File: src/rtl/btn_defs.sv
// Shared definitions for the switch debounce slice: default sizing, the simulation
// debounce length and the per-channel FSM encoding. Related option: DEBOUNCE_FALL_PULSE_EN.
package btn_defs;

  localparam int NUM_SW              = 4;
  localparam int DEBOUNCE_CYCLES     = 500000;
  localparam int DEBOUNCE_CYCLES_SIM = 4;

  typedef enum logic {
    ST_STABLE = 1'b0,
    ST_COUNT  = 1'b1
  } db_state_e;

  // Counter must hold 0 .. DEBOUNCE_CYCLES-1.
  function automatic int cnt_width(input int cycles);
    return $clog2(cycles + 1);
  endfunction

endpackage

File: src/rtl/debounce_channel.sv
// One switch bit: 2-flop synchroniser, hold counter, two-state FSM and registered edge pulses.
// DEBOUNCE_FALL_PULSE_EN adds fall_pulse_o; without it only the rising pulse exists.
module debounce_channel #(
  parameter int DEBOUNCE_CYCLES = btn_defs::DEBOUNCE_CYCLES
) (
  input  logic                clk,
  input  logic                reset,
  input  logic                sw_raw_i,
  output logic                sw_stable_o,
  output logic                rise_pulse_o,
`ifdef DEBOUNCE_FALL_PULSE_EN
  output logic                fall_pulse_o,
`endif
  output btn_defs::db_state_e state_o
);

  localparam int               CNT_W    = btn_defs::cnt_width(DEBOUNCE_CYCLES);
  localparam logic [CNT_W-1:0] CNT_LAST = CNT_W'(DEBOUNCE_CYCLES - 1);

  logic                sync1_q;
  logic                sync2_q;
  logic                stable_q;
  logic                rise_q;
  logic [CNT_W-1:0]    cnt_q;
  logic [CNT_W-1:0]    cnt_d;
  btn_defs::db_state_e state_q;
  logic                differs;
  logic                accept;
`ifdef DEBOUNCE_FALL_PULSE_EN
  logic                fall_q;
`endif

  // accept fires on the DEBOUNCE_CYCLES-th consecutive differing sample; with a
  // length of 1 that is the very first one, so STABLE can accept directly.
  assign differs = (sync2_q != stable_q);
  assign accept  = differs && (cnt_q == CNT_LAST);
  assign cnt_d   = cnt_q + CNT_W'(1);

  always_ff @(posedge clk) begin
    if (reset) begin
      sync1_q  <= 1'b0;
      sync2_q  <= 1'b0;
      stable_q <= 1'b0;
      rise_q   <= 1'b0;
      cnt_q    <= '0;
      state_q  <= btn_defs::ST_STABLE;
`ifdef DEBOUNCE_FALL_PULSE_EN
      fall_q   <= 1'b0;
`endif
    end else begin
      sync1_q <= sw_raw_i;
      sync2_q <= sync1_q;
      rise_q  <= 1'b0;
`ifdef DEBOUNCE_FALL_PULSE_EN
      fall_q  <= 1'b0;
`endif
      case (state_q)
        btn_defs::ST_STABLE: begin
          if (accept) begin
            stable_q <= sync2_q;
            rise_q   <= sync2_q;
`ifdef DEBOUNCE_FALL_PULSE_EN
            fall_q   <= ~sync2_q;
`endif
            cnt_q    <= '0;
          end else if (differs) begin
            state_q <= btn_defs::ST_COUNT;
            cnt_q   <= cnt_d;
          end
        end
        btn_defs::ST_COUNT: begin
          if (!differs) begin
            state_q <= btn_defs::ST_STABLE;
            cnt_q   <= '0;
          end else if (accept) begin
            stable_q <= sync2_q;
            rise_q   <= sync2_q;
`ifdef DEBOUNCE_FALL_PULSE_EN
            fall_q   <= ~sync2_q;
`endif
            state_q  <= btn_defs::ST_STABLE;
            cnt_q    <= '0;
          end else begin
            cnt_q <= cnt_d;
          end
        end
      endcase
    end
  end

  assign sw_stable_o  = stable_q;
  assign rise_pulse_o = rise_q;
  assign state_o      = state_q;
`ifdef DEBOUNCE_FALL_PULSE_EN
  assign fall_pulse_o = fall_q;
`endif

endmodule

File: src/rtl/switch_debounce.sv
// Debounces NUM_SW raw switches into clean levels plus one-cycle edge pulses.
// Define DEBOUNCE_FALL_PULSE_EN to add the fall_pulse output.
module switch_debounce #(
  parameter int NUM_SW          = btn_defs::NUM_SW,
  parameter int DEBOUNCE_CYCLES = btn_defs::DEBOUNCE_CYCLES
) (
  input  logic              clk,
  input  logic              reset,
  input  logic [NUM_SW-1:0] sw_raw,
  output logic [NUM_SW-1:0] sw_stable,
`ifdef DEBOUNCE_FALL_PULSE_EN
  output logic [NUM_SW-1:0] fall_pulse,
`endif
  output logic [NUM_SW-1:0] rise_pulse
);

  btn_defs::db_state_e chan_state [NUM_SW];

  for (genvar i = 0; i < NUM_SW; i++) begin : g_chan
    debounce_channel #(
      .DEBOUNCE_CYCLES(DEBOUNCE_CYCLES)
    ) u_chan (
      .clk         (clk),
      .reset       (reset),
      .sw_raw_i    (sw_raw[i]),
      .sw_stable_o (sw_stable[i]),
      .rise_pulse_o(rise_pulse[i]),
`ifdef DEBOUNCE_FALL_PULSE_EN
      .fall_pulse_o(fall_pulse[i]),
`endif
      .state_o     (chan_state[i])
    );

    // The clean level may only move out of a counting run (or out of reset).
    stable_moves_from_count: assert property (@(posedge clk) disable iff (reset)
      (sw_stable[i] != $past(sw_stable[i])) |->
        ($past(reset) || (DEBOUNCE_CYCLES == 1) ||
         ($past(chan_state[i]) == btn_defs::ST_COUNT)));
  end

endmodule

File: config.mk
export PLATFORM = ihp-sg13g2
export DESIGN_NAME = switch_debounce
export DESIGN_NICKNAME = d
export VERILOG_FILES = /design/src/rtl/btn_defs.sv /design/src/rtl/debounce_channel.sv /design/src/rtl/switch_debounce.sv
export SDC_FILE = /design/constraint.sdc
export NUM_CORES = 1
export LEC_CHECK = 0
export BUFFER_PORTS_ARGS = -buffer_cell sg13g2_buf_2
export CAP_MARGIN = 25
export CORE_UTILIZATION = 53
export CTS_CLUSTER_DIAMETER = 120
export DETAILED_ROUTE_END_ITERATION = 16
export PLACE_DENSITY_LB_ADDON = 0.3
export SLEW_MARGIN = 20
export SYNTH_ARGS = -nofsm -noshare
export SYNTH_HDL_FRONTEND = slang
export SYNTH_SLANG_ARGS = --single-unit
File: constraint.sdc
create_clock -name clk -period 3 [get_ports clk]
set_clock_uncertainty 0.05 [all_clocks]
set_input_delay 0.3 -clock clk [delete_from_list [all_inputs] [get_ports clk]]
set_output_delay 0.3 -clock clk [all_outputs]
set_load 0.01 [all_outputs]
After elaboration in Yosys (flattened, before gate mapping) --
Index checks and enable logic that the tools add are counted.
Cells by class: add/subtract/negate cells 4, $mul 0, divide/modulo/power cells 0, magnitude comparators 0, equal/unequal tests 16, shift operators 0, mux-type cells 64, bitwise gates (word level) 4, reduce and logical (&&, ||, !) cells 4
Operator list (number):
- $mux W19 | 16
- $pmux W19 S2 | 4
- $add A19 B1 Y19 const B | 4
- $eq A19 B19 Y1 const B | 4
- $mux W1 | 32
- $pmux W1 S2 | 12
- $ne A3 B1 Y1 const B | 4
- $ne A2 B2 Y1 const B | 4
- $logic_and A1 B1 Y1 | 4
- $ne A1 B1 Y1 | 4
- $not A1 Y1 | 4
Word-level totals: bits in registers 96, bits in latches 0, RAM bits 0, memory bits (read-only) 0, output and inout port bits 8, word-level logic and storage cells 116, memories kept 0

Longest topological paths before layout --
Gate-level depths: netlist of run 1.
depth after elaboration 5, gate-level depth with buffers 8, gate-level depth less buffers 5

Cells and area by module --
Synthesis of run 1 repeated with hierarchy kept, for this count alone.
Second synthesis, totals: cell total of the unflattened synthesis 530, area, all modules 8963.1 um^2
By module, submodules not included:
- debounce_channel (g_chan[0].u_chan ...) | instances 2, cells an instance 136, area an instance 2269.8 um^2
- debounce_channel (g_chan[1].u_chan) | instances 1, cells an instance 133, area an instance 2246.2 um^2
- debounce_channel (g_chan[3].u_chan) | instances 1, cells an instance 125, area an instance 2177.3 um^2

Least setup slack after synthesis of run 1 --
No wires, ideal clock.
path type flip-flop to flip-flop, start point register g_chan[1].u_chan.cnt_q[6], end point register g_chan[1].u_chan.cnt_q[18], setup time 0.121 ns, arrival 1.080 ns, data required time 2.829 ns, slack 1.748 ns, cell stages (with the launch flop) 7, clock period less this slack 1.252 ns, cells stage by stage dfrbpq_1 buf_8 nand4_1 nor4_2 nand4_1 or4_1 nand3_1
On the way: word-level cells in the longest chain between the ends 5, elaborated cells between the ends (all ways) 9, those cells by class 1 x add/sub; 2 x eq/ne; 5 x mux; 1 x reduce/logical
RTL lines:
- from (decl) | RTL line debounce_channel.sv:24 | logic [CNT_W-1:0] cnt_q;
- from (signal assigned) | RTL line debounce_channel.sv:68 | cnt_q <= cnt_d;
- from (signal assigned) | RTL line debounce_channel.sv:84 | cnt_q <= cnt_d;
- branches (longest 5 deep; another with $add A19 B1 Y19)
Several ways; the timed one is not identified. The select of a mux whose other input is x is not followed. A chain may end at the register's enable or synchronous reset.

Worst setup path in the final report of run 1 --
start point register g_chan[0].u_chan.cnt_q[1], end point register g_chan[0].u_chan.cnt_q[14]
On the way: word-level cells in the longest chain between the ends 5, elaborated cells between the ends (all ways) 9, those cells by class 1 x add/sub; 2 x eq/ne; 5 x mux; 1 x reduce/logical
RTL lines (RTL line):
- from (decl) | debounce_channel.sv:24
- from (signal assigned) | debounce_channel.sv:68
- from (signal assigned) | debounce_channel.sv:84
- branches (longest 5 deep; another with $add A19 B1 Y19)
Several ways; the timed one is not identified. The select of a mux whose other input is x is not followed.

==> results.ini, run 1 <==
[clock_network]
clkTransAtPathRegs_ns = 0.04
numCtsBuffers = 17
max-clock-path-buffers = 2
cts_tree = done
clkLatencyLatePin_ns = 0.33
cts_resized = 0
cts.sinks = 96
cts_root_buf = buf_4
htree_levels = 4
hold_buffers = 0
cts_setup_buffers = 0

[routing]
metal2_length_mm = 8.14
drc_errors = 0
wl_metal4_um = 517
drtIter0Drc = 293
num_vias = 4827
wl_per_cell_um = 19.6
ant_nets = 0
totalWireLength_mm = 15.3
first_pass_iters = 4
wl_metal3_mm = 6.66
avgViaCountPerCell = 6.16

[grt]
grt_pass1_wl_mm = 26.4
antenna_found_initial = 0
track_usage = 0.0737
overflow = 0
grt_max_degree = 17
grt_pass1_vias = 4602

[sta]
maxSlewHeadroom = 0.810
tightest_slew_ns = 0.476
fin_setup_tns_ns = 0
fmax_ghz = 0.601
drv_fanout = 1
finalCritPeriodShare = 0.555
finalHoldViolCount = 0
slew_viol_final = 0
rsz0062_at_grt = false
hold_slack_ns = 0.0648
setup_violations = 0
fin_crit_ns = 1.66

[floorplanning]
ioPinCount = 14
die_y_um = 172
core_mm2 = 0.0181
nWellTaps = 0
row_count = 35
fp.dieW_um = 172
start_util = 0.552
dieArea_mm2 = 0.0297

[worst_setup_path]
rr_startpoint = g_chan[0].u_chan.cnt_q[1]$_SDFFE_PP0P_
reg2reg_to = g_chan[0].u_chan.cnt_q[14]$_SDFFE_PP0P_
critical_path.startpoint = g_chan[0].u_chan.cnt_q[1]$_SDFFE_PP0P_
crit_end = g_chan[0].u_chan.cnt_q[14]$_SDFFE_PP0P_
required_ns = 3.17
critPathArrivalTime_ns = 1.83
rrSetupSlack_ns = 1.34
reg2reg_depth = 6
end_kind = register
path_max_fanout = 8
setup.worst_path.start_class = register
crit_type = reg2reg

[synth]
yosysWarnings = 1
yosysUniqueCellTypes = 31
synth_area_leaders = dfrbpq_1, a21oi_1, nand3_1
synth_area_mm2 = 0.00999
synthSimpleGateAreaFrac = 0.317
synth_compound_area_frac = 0.120
syn_inst = 671
synth_top_area_share = 0.471
avgSynthCellArea_um2 = 14.9
yosysTopAreaCell = dfrbpq_1
yosysSeqAreaShare = 0.471
synth.most_common_cell = dfrbpq_1
yosys-mux-area-fraction = 0.0109
synth_comb_area_leader = simple AND/OR/NAND/NOR gates
synthXorXnorAreaFrac = 0.0174
ys_ff_latch = 96
synth_common_cells = dfrbpq_1, nor2_1, a21oi_1
yosys_most_used_dff = dfrbpq_1

[placed_design]
place.gp.congestion = 0.478
dp_cells = 766
io_buffers = 13
place_hpwl_mm = 11.6

[cells_and_area]
syn2layout_area_growth_pct = 10.5
final_nets = 791
layoutNonFillerInstCount = 783
drive_above_1_share = 0.0447
insertedDiodeCount = 0

[run]
drv_cap = 0

[power]
power.leakage_nw = 482
ir_drop_mv = 2.45
power_density_mw_per_mm2 = 234

[hold_path]
min_from = sw_raw[1]
min_path_type = in2reg

[status]
status = complete, but fails checks
violations = max-fanout violations

[how the worst min path moves through the flow]
| stage | to | slack (ns) | depth (start not counted) |
|---|---|---|---|
| 6_report | g_chan[1].u_chan.sync1_q$_SDFF_PP0_ | 0.06 | 2 |
| 5_1_grt | g_chan[1].u_chan.sync1_q$_SDFF_PP0_ | 0.02 | 2 |
| 4_1_cts | g_chan[0].u_chan.sync1_q$_SDFF_PP0_ | 0.05 | 2 |
| 3_5_place_dp | g_chan[2].u_chan.sync2_q$_SDFF_PP0_ | 0.20 | 1 |
| 3_3_place_gp | g_chan[2].u_chan.sync2_q$_SDFF_PP0_ | 0.20 | 1 |
| 2_1_floorplan | g_chan[0].u_chan.sync2_q$_SDFF_PP0_ | 0.20 | 1 |
[metal layers]
| metal | vias to the layer above | part of all wire | track usage |
|---|---|---|---|
| Metal3 | 137 | 0.43 | 0.111 |
| Metal4 | 0 | 0.034 | 0.000460 |
| Metal2 | 2142 | 0.53 | 0.192 |
| Metal5 | - | 0 | 0 |
| Metal1 | 2548 | - | - |
[worst max-delay path, cell delays in order (launching register included)]
cell      delay, ns
dfrbpq_1       0.21
nand3_1        0.27
nor4_1         0.41
buf_1          0.24
nand4_1        0.16
mux2_1         0.16
nand2_1        0.04
[cells in the final DEF (no fill, tap or decap), types with 8 or more instances in the layout]
| master | count |
|---|---|
| nor3_1 | 17 |
| buf_2 | 13 |
| dfrbpq_1 | 96 |
| nand4_1 | 34 |
| tiehi | 96 |
| nand2_1 | 52 |
| o21ai_1 | 47 |
| xnor2_1 | 8 |
| a21oi_1 | 62 |
| nor4_1 | 15 |
| nand3_1 | 58 |
| nor2b_1 | 14 |
| inv_1 | 38 |
| nor2_1 | 71 |
| nand3b_1 | 18 |
| nand2b_1 | 17 |
| buf_8 | 16 |
| buf_1 | 37 |
| and2_1 | 15 |
| a22oi_1 | 17 |
[stage by stage]
stage | power (mW) | setup slack, ns | util | area, µm²
after floorplan | 1.87 | 1.75 | - | 10700
after global placement | 1.89 | 1.41 | 0.588 | 10600
after detailed placement | 1.89 | 1.36 | 0.588 | 10600
after CTS | 2.60 | 1.34 | 0.610 | 11000
after global routing | 2.66 | 1.17 | 0.610 | 11000
final | 2.58 | 1.34 | 0.610 | 11000
[state kept, by name (all words and copies together) (netlist names)]
register	cells
g_chan.u_chan.cnt_q	76
g_chan.u_chan.sync1_q	4
g_chan.u_chan.state_o	4
g_chan.u_chan.sync2_q	4
g_chan.u_chan.rise_pulse_o	4
g_chan.u_chan.sw_stable_o	4
[power breakdown]
part	total (mW)	switching [mW]	internal, mW
sequential	1.78	0.0158	1.77
clock	0.704	0.302	0.402
combinational	0.0962	0.0677	0.0284
[cell type report]
cell class / instances / area, µm²
tie: 96 / 697
fill: 964 / 7060
inverter: 38 / 207
multi-input combinational: 486 / 4650
timing repair buffer: 50 / 386
sequential: 96 / 4700
clock buffer: 17 / 392
[cell families after synthesis]
family / count (synthesis)
buffers and inverters: 88
other: 1
AO/OA/AOI/OAI: 128
multiplexers: 6
AND/OR/NAND/NOR: 340
flip-flops: 96
XOR/XNOR: 12
Power figures use the tool's default switching activity.
==> inputs of run 2 (changes only) <==
clock period = 1.6 ns   (was 3 ns; I/O delays follow)
==> results.ini, run 2 (same netlist as run 1, synthesis figures left out) <==
[floorplanning]
start_util = 0.552
fp.dieW_um = 172
nWellTaps = 0
ioPinCount = 14
core_mm2 = 0.0181
row_count = 35
die_y_um = 172
dieArea_mm2 = 0.0297

[worst_setup_path]
crit_end = g_chan[0].u_chan.cnt_q[17]$_SDFFE_PP0P_
cpMaxStageDelayCell = dfrbpq_1
reg2reg_to = g_chan[0].u_chan.cnt_q[17]$_SDFFE_PP0P_
critical_path.startpoint = g_chan[0].u_chan.cnt_q[0]$_SDFFE_PP0P_
rr_startpoint = g_chan[0].u_chan.cnt_q[0]$_SDFFE_PP0P_
critPathArrivalTime_ns = 1.56
crit_top_cell = nand3_1
end_kind = register
crit_buf_inv = 2
cp.depth = 7
rrSetupSlack_ns = 0.19
path_cells = nand3_1, nor4_1, buf_1, buf_2, and3_1, nand3_1, a22oi_1
reg2reg_depth = 7
required_ns = 1.75
crit_type = reg2reg
setup.worst_path.start_class = register
slowest_delay_ns = 0.23
cp_top_family = simple AND/OR/NAND/NOR gates
path_max_fanout = 8

[power]
switchingPower_uw = 733
ir_drop_mv = 8.39
clockPowerShare = 0.273
seqPwrFrac = 0.687
power.leakage_nw = 471
p_sw_frac = 0.151
p_int_mw = 4.12
power_density_mw_per_mm2 = 432
combPwrFrac = 0.039

[sta]
setup_violations = 0
fin_crit_ns = 1.41
maxSlewHeadroom = 0.833
drv_fanout = 1
rsz0062_at_grt = false
tightest_slew_ns = 0.418
fmax_ghz = 0.709
fin_setup_tns_ns = 0
finalCritPeriodShare = 0.881
slew_viol_final = 0
finalHoldViolCount = 0

[grt]
overflow = 0
grt_pass1_wl_mm = 26.9
track_usage = 0.0750
grt_pass1_vias = 4711
antenna_found_initial = 0
grt_max_degree = 17

[cells_and_area]
drive_above_1_share = 0.0471
largest_reg_flops = 76
layoutNonFillerInstCount = 806
syn2layout_area_growth_pct = 12.5
final_nets = 814
insertedDiodeCount = 0
top_register = g_chan.u_chan.cnt_q
layout_common_cells = dfrbpq_1, tiehi, nor2_1, a21oi_1, nand3_1

[routing]
metal2_length_mm = 8.56
wl_metal4_um = 471
drc_errors = 0
totalWireLength_mm = 15.7
wl_per_cell_um = 19.5
drtIter0Drc = 284
first_pass_iters = 4
avgViaCountPerCell = 6.04
wl_metal3_mm = 6.65
num_vias = 4872
ant_nets = 0

[placed_design]
place_hpwl_mm = 11.9
dp_cells = 785
place.gp.congestion = 0.477
io_buffers = 13

[hold_path]
min_path_type = in2reg
holdPathStages = 3

[clock_network]
cts_resized = 0
clkLatencyLatePin_ns = 0.33
cts_setup_buffers = 0
cts.sinks = 96
cts_root_buf = buf_4
max-clock-path-buffers = 2
clkTransAtPathRegs_ns = 0.03
htree_levels = 4
hold_buffers = 4
cts_tree = done
numCtsBuffers = 17

[status]
violations = max-fanout violations
status = complete, but fails checks

[run]
drv_cap = 0

## run 2: cell types whose count changed in the layout (fill, tap and decap cells not counted), sizes merged
cell,previous run,this run
buf,67,86
dlygate4sd3,0,4
## run 2: how the worst min path moves through the flow
stage	startpoint	end	slack [ns]
after global placement	g_chan[1].u_chan.sync1_q$_SDFF_PP0_	g_chan[1].u_chan.sync2_q$_SDFF_PP0_	0.20
after CTS	reset	g_chan[1].u_chan.sync2_q$_SDFF_PP0_	0.1
final	reset	g_chan[1].u_chan.sync2_q$_SDFF_PP0_	0.11
after global routing	reset	g_chan[1].u_chan.sync2_q$_SDFF_PP0_	0.11
after floorplan	g_chan[0].u_chan.sync1_q$_SDFF_PP0_	g_chan[0].u_chan.sync2_q$_SDFF_PP0_	0.20
after detailed placement	g_chan[2].u_chan.sync1_q$_SDFF_PP0_	g_chan[2].u_chan.sync2_q$_SDFF_PP0_	0.20
## run 2: worst reg2reg max path, delay by kind of cell, from the launching register on
family                 cells  stage delay [ns]
buffers and inverters      2             0.31
AO/OA/AOI/OAI              1             0.09
AND/OR/NAND/NOR            4             0.60
flip-flops                 1             0.23
## run 2: metrics by stage
| step | power [mW] | util | cell area, µm² | hold slack (ns) | worst slack (ns) |
|---|---|---|---|---|---|
| after floorplan | 3.50 | - | 10700 | 0.196 | 0.348 |
| after global placement | 3.55 | 0.596 | 10800 | 0.201 | 0.265 |
| after detailed placement | 3.56 | 0.596 | 10800 | 0.200 | 0.225 |
| after CTS | 4.89 | 0.621 | 11200 | 0.0979 | 0.216 |
| after global routing | 5.02 | 0.621 | 11200 | 0.107 | 0.0428 |
| final | 4.86 | 0.621 | 11200 | 0.110 | 0.190 |
## run 2: power by group through the flow
| stage | logic [mW] | clock network (mW) | registers (mW) |
|---|---|---|---|
| after CTS | 0.188 | 1.37 | 3.34 |
| after detailed placement | 0.181 | 0 | 3.38 |
| final | 0.192 | 1.33 | 3.34 |
| after floorplan | 0.139 | 0 | 3.37 |
| after global routing | 0.220 | 1.46 | 3.34 |
| after global placement | 0.176 | 0 | 3.37 |
## run 2: final cells by class
type                    count  area, µm²
fillers                   962       6850
flip-flops and latches     96       4700
multi-input cells         486       4650
tie cells                  96        697
repair buffers             73        595
clock buffers              17        392
inverters                  38        207
## run 2: layer usage
| layer | GRT usage | part of all wire | up-vias |
|---|---|---|---|
| Metal3 | 0.114 | 0.42 | 132 |
| Metal5 | 0 | 0 | - |
| Metal2 | 0.194 | 0.55 | 2143 |
| Metal1 | - | - | 2597 |
| Metal4 | 0.000920 | 0.030 | 0 |
==> inputs of run 3 (changes only) <==
ABC_AREA = 1   (was not set)
CAP_MARGIN = 10   (was 25)
CTS_BUF_LIST = sg13g2_buf_8   (was not set)
==> results.ini, run 3 <==
[status]
status = complete, but fails checks
violations = max-fanout violations

[floorplanning]
core_mm2 = 0.0161
fp.dieW_um = 165
nWellTaps = 0
start_util = 0.552
dieArea_mm2 = 0.0271
row_count = 33
ioPinCount = 14
die_y_um = 165

[worst_setup_path]
rrSetupSlack_ns = 0.01
required_ns = 1.65
path_max_fanout = 4
reg2reg_to = g_chan[2].u_chan.cnt_q[12]$_SDFFE_PP0P_
setup.worst_path.start_class = register
path_cells = nand2_2, inv_2, nand2_2, nor3_2, and2_2, nand2_1, nor2_1, and3_1, nand2_1, nor2_2, inv_1, nor2_2, nand3_1, o21ai_1
crit_type = reg2reg
reg2reg_depth = 14
cp_top_family = simple AND/OR/NAND/NOR gates
critPathArrivalTime_ns = 1.64
end_kind = register
rr_startpoint = g_chan[2].u_chan.cnt_q[0]$_SDFFE_PP0P_
slowest_delay_ns = 0.20
crit_buf_inv = 2
cpMaxStageDelayCell = dfrbpq_2

[grt]
overflow = 0
antenna_found_initial = 0
grt_max_degree = 17
grt_pass1_vias = 4123
grt_pass1_wl_mm = 24.0
track_usage = 0.0754

[cells_and_area]
design_area_mm2 = 0.0106
insertedDiodeCount = 0
syn2layout_area_growth_pct = 19.0
mostFrequentLayoutCell = inv_1
layoutNonFillerInstCount = 775
largest_reg_flops = 76
utilization = 0.657
final_nets = 769
layout_common_cells = inv_1, tiehi, dfrbpq_1, nand2_1, buf_1
top_register = g_chan.u_chan.cnt_q
drive_above_1_share = 0.0916

[power]
power_density_mw_per_mm2 = 457
power_mw = 4.83
switchingPower_uw = 725
p_sw_frac = 0.150
combPwrFrac = 0.028
ir_drop_mv = 6.03
seqPwrFrac = 0.678
p_int_mw = 4.10
power.leakage_nw = 391
clockPowerShare = 0.294

[synth]
yosysWarnings = 1
avgSynthCellArea_um2 = 15.0
yosysUniqueCellTypes = 26
synth_area_mm2 = 0.00889
yosys_most_used_dff = dfrbpq_1
synth_top_area_share = 0.529
yosysTopAreaCell = dfrbpq_1
yosysSeqAreaShare = 0.529
ys_ff_latch = 96
synth.most_common_cell = dfrbpq_1
synth_common_cells = dfrbpq_1, inv_1, nand2_1
synth_area_leaders = dfrbpq_1, nand2_1, nand3_1
syn_inst = 592

[placed_design]
place.gp.congestion = 0.472
dp_cells = 715
preCtsSetupSlack_ns = -0.00622
placed_area_mm2 = 0.00982
place_hpwl_mm = 10.5
io_buffers = 13

[sta]
finalHoldViolCount = 0
drv_fanout = 1
maxSlewHeadroom = 0.841
worst_slack_ns = 0.0111
hold_slack_ns = 0.0281
fmax_ghz = 0.629
setup_violations = 0
fin_setup_tns_ns = 0
slew_viol_final = 0
tightest_slew_ns = 0.398
rsz0062_at_grt = true
finalCritPeriodShare = 0.993
fin_crit_ns = 1.59

[clock_network]
max-clock-path-buffers = 2
htree_levels = 4
clkLatencyLatePin_ns = 0.23
numCtsBuffers = 17
clkTransAtPathRegs_ns = 0.03
cts_root_buf = buf_8
cts.sinks = 96
cts_tree = done

[hold_path]
holdPathEnd = g_chan[1].u_chan.sync1_q$_SDFF_PP0_
min_from = sw_raw[1]
min_path_type = in2reg
holdPathStages = 2

[routing]
avgViaCountPerCell = 5.66
wl_metal4_um = 916
wl_metal3_mm = 5.63
ant_nets = 0
drc_errors = 0
num_vias = 4389
first_pass_iters = 5
wl_per_cell_um = 18.9
totalWireLength_mm = 14.6
metal2_length_mm = 8.05
drtIter0Drc = 337

[run]
drv_cap = 0

run 3: cell types whose count changed after synthesis, sizes merged, moves of 7 or more:
| cell | before | now |
|---|---|---|
| nor4 | 19 | 7 |
| nor3 | 18 | 38 |
| nand3b | 18 | 1 |
| nor2 | 71 | 47 |
| a221oi | 0 | 10 |
| inv | 38 | 86 |
| buf | 50 | 28 |
| nand2 | 52 | 82 |
| a21oi | 62 | 28 |
| xnor2 | 8 | 0 |
| and2 | 15 | 2 |
| nand4 | 34 | 19 |
| nand2b | 17 | 10 |
| and4 | 7 | 0 |
run 3: routing by layer:
metal / part of all wire / track usage
Metal2: 0.55 / 0.202
Metal3: 0.39 / 0.107
Metal4: 0.063 / 0.00304
Metal5: 0.0014 / 0
run 3: worst max path at each step:
| stage | startpoint | endpoint | slack [ns] | depth (start not counted) |
|---|---|---|---|---|
| 2_1_floorplan | g_chan[3].u_chan.cnt_q[1]$_SDFFE_PP0P_ | g_chan[3].u_chan.cnt_q[16]$_SDFFE_PP0P_ | -0.06 | 10 |
| 3_3_place_gp | g_chan[2].u_chan.cnt_q[0]$_SDFFE_PP0P_ | g_chan[2].u_chan.cnt_q[12]$_SDFFE_PP0P_ | 0.08 | 14 |
| 3_5_place_dp | g_chan[2].u_chan.cnt_q[0]$_SDFFE_PP0P_ | g_chan[2].u_chan.cnt_q[12]$_SDFFE_PP0P_ | -0.006 | 14 |
| 4_1_cts | g_chan[3].u_chan.cnt_q[1]$_SDFFE_PP0P_ | g_chan[3].u_chan.cnt_q[18]$_SDFFE_PP0P_ | 0.0008 | 10 |
| 5_1_grt | g_chan[2].u_chan.cnt_q[0]$_SDFFE_PP0P_ | g_chan[2].u_chan.cnt_q[12]$_SDFFE_PP0P_ | -0.13 | 14 |
| 6_report | g_chan[2].u_chan.cnt_q[0]$_SDFFE_PP0P_ | g_chan[2].u_chan.cnt_q[12]$_SDFFE_PP0P_ | 0.01 | 14 |
run 3: layout make-up:
cell class                      instances  area, µm²
Timing Repair Buffer                   85        653
Fill cell                             804       5530
Sequential cell                        96       4720
Clock buffer                           17        401
Multi-Input combinational cell        381       3560
Clock inverter                         14       76.2
Inverter                               86        472
Tie cell                               96        697
run 3: power groups by stage:
stage | Clock, mW | Sequential, mW | Combinational, mW
2_1_floorplan | 0 | 3.31 | 0.0888
3_3_place_gp | 0 | 3.31 | 0.120
3_5_place_dp | 0 | 3.31 | 0.124
4_1_cts | 1.45 | 3.27 | 0.125
5_1_grt | 1.54 | 3.27 | 0.155
6_report | 1.42 | 3.27 | 0.136
run 3: cells by family after synthesis:
kind of cell / after synthesis / synth area share
AND/OR/NAND/NOR: 278 / 0.274
other: 1 / 0.000817
buffers and inverters: 114 / 0.0759
AO/OA/AOI/OAI: 95 / 0.107
flip-flops: 96 / 0.529
XOR/XNOR: 8 / 0.0131
run 3: worst reg2reg max path: cells and delay by family (launching register included):
kind | cells | stage delay [ns]
flip-flops | 1 | 0.20
buffers and inverters | 2 | 0.11
AO/OA/AOI/OAI | 1 | 0.05
AND/OR/NAND/NOR | 11 | 1.05
run 3: timing repair:
action / in CTS / in global routing
hold endpoints to repair: 0 / 1
setup endpoints to repair: 1 / 19
setup buffers: 0 / 29
pin swaps: 0 / 12
hold buffers: 0 / 1
resized for setup: 2 / 17
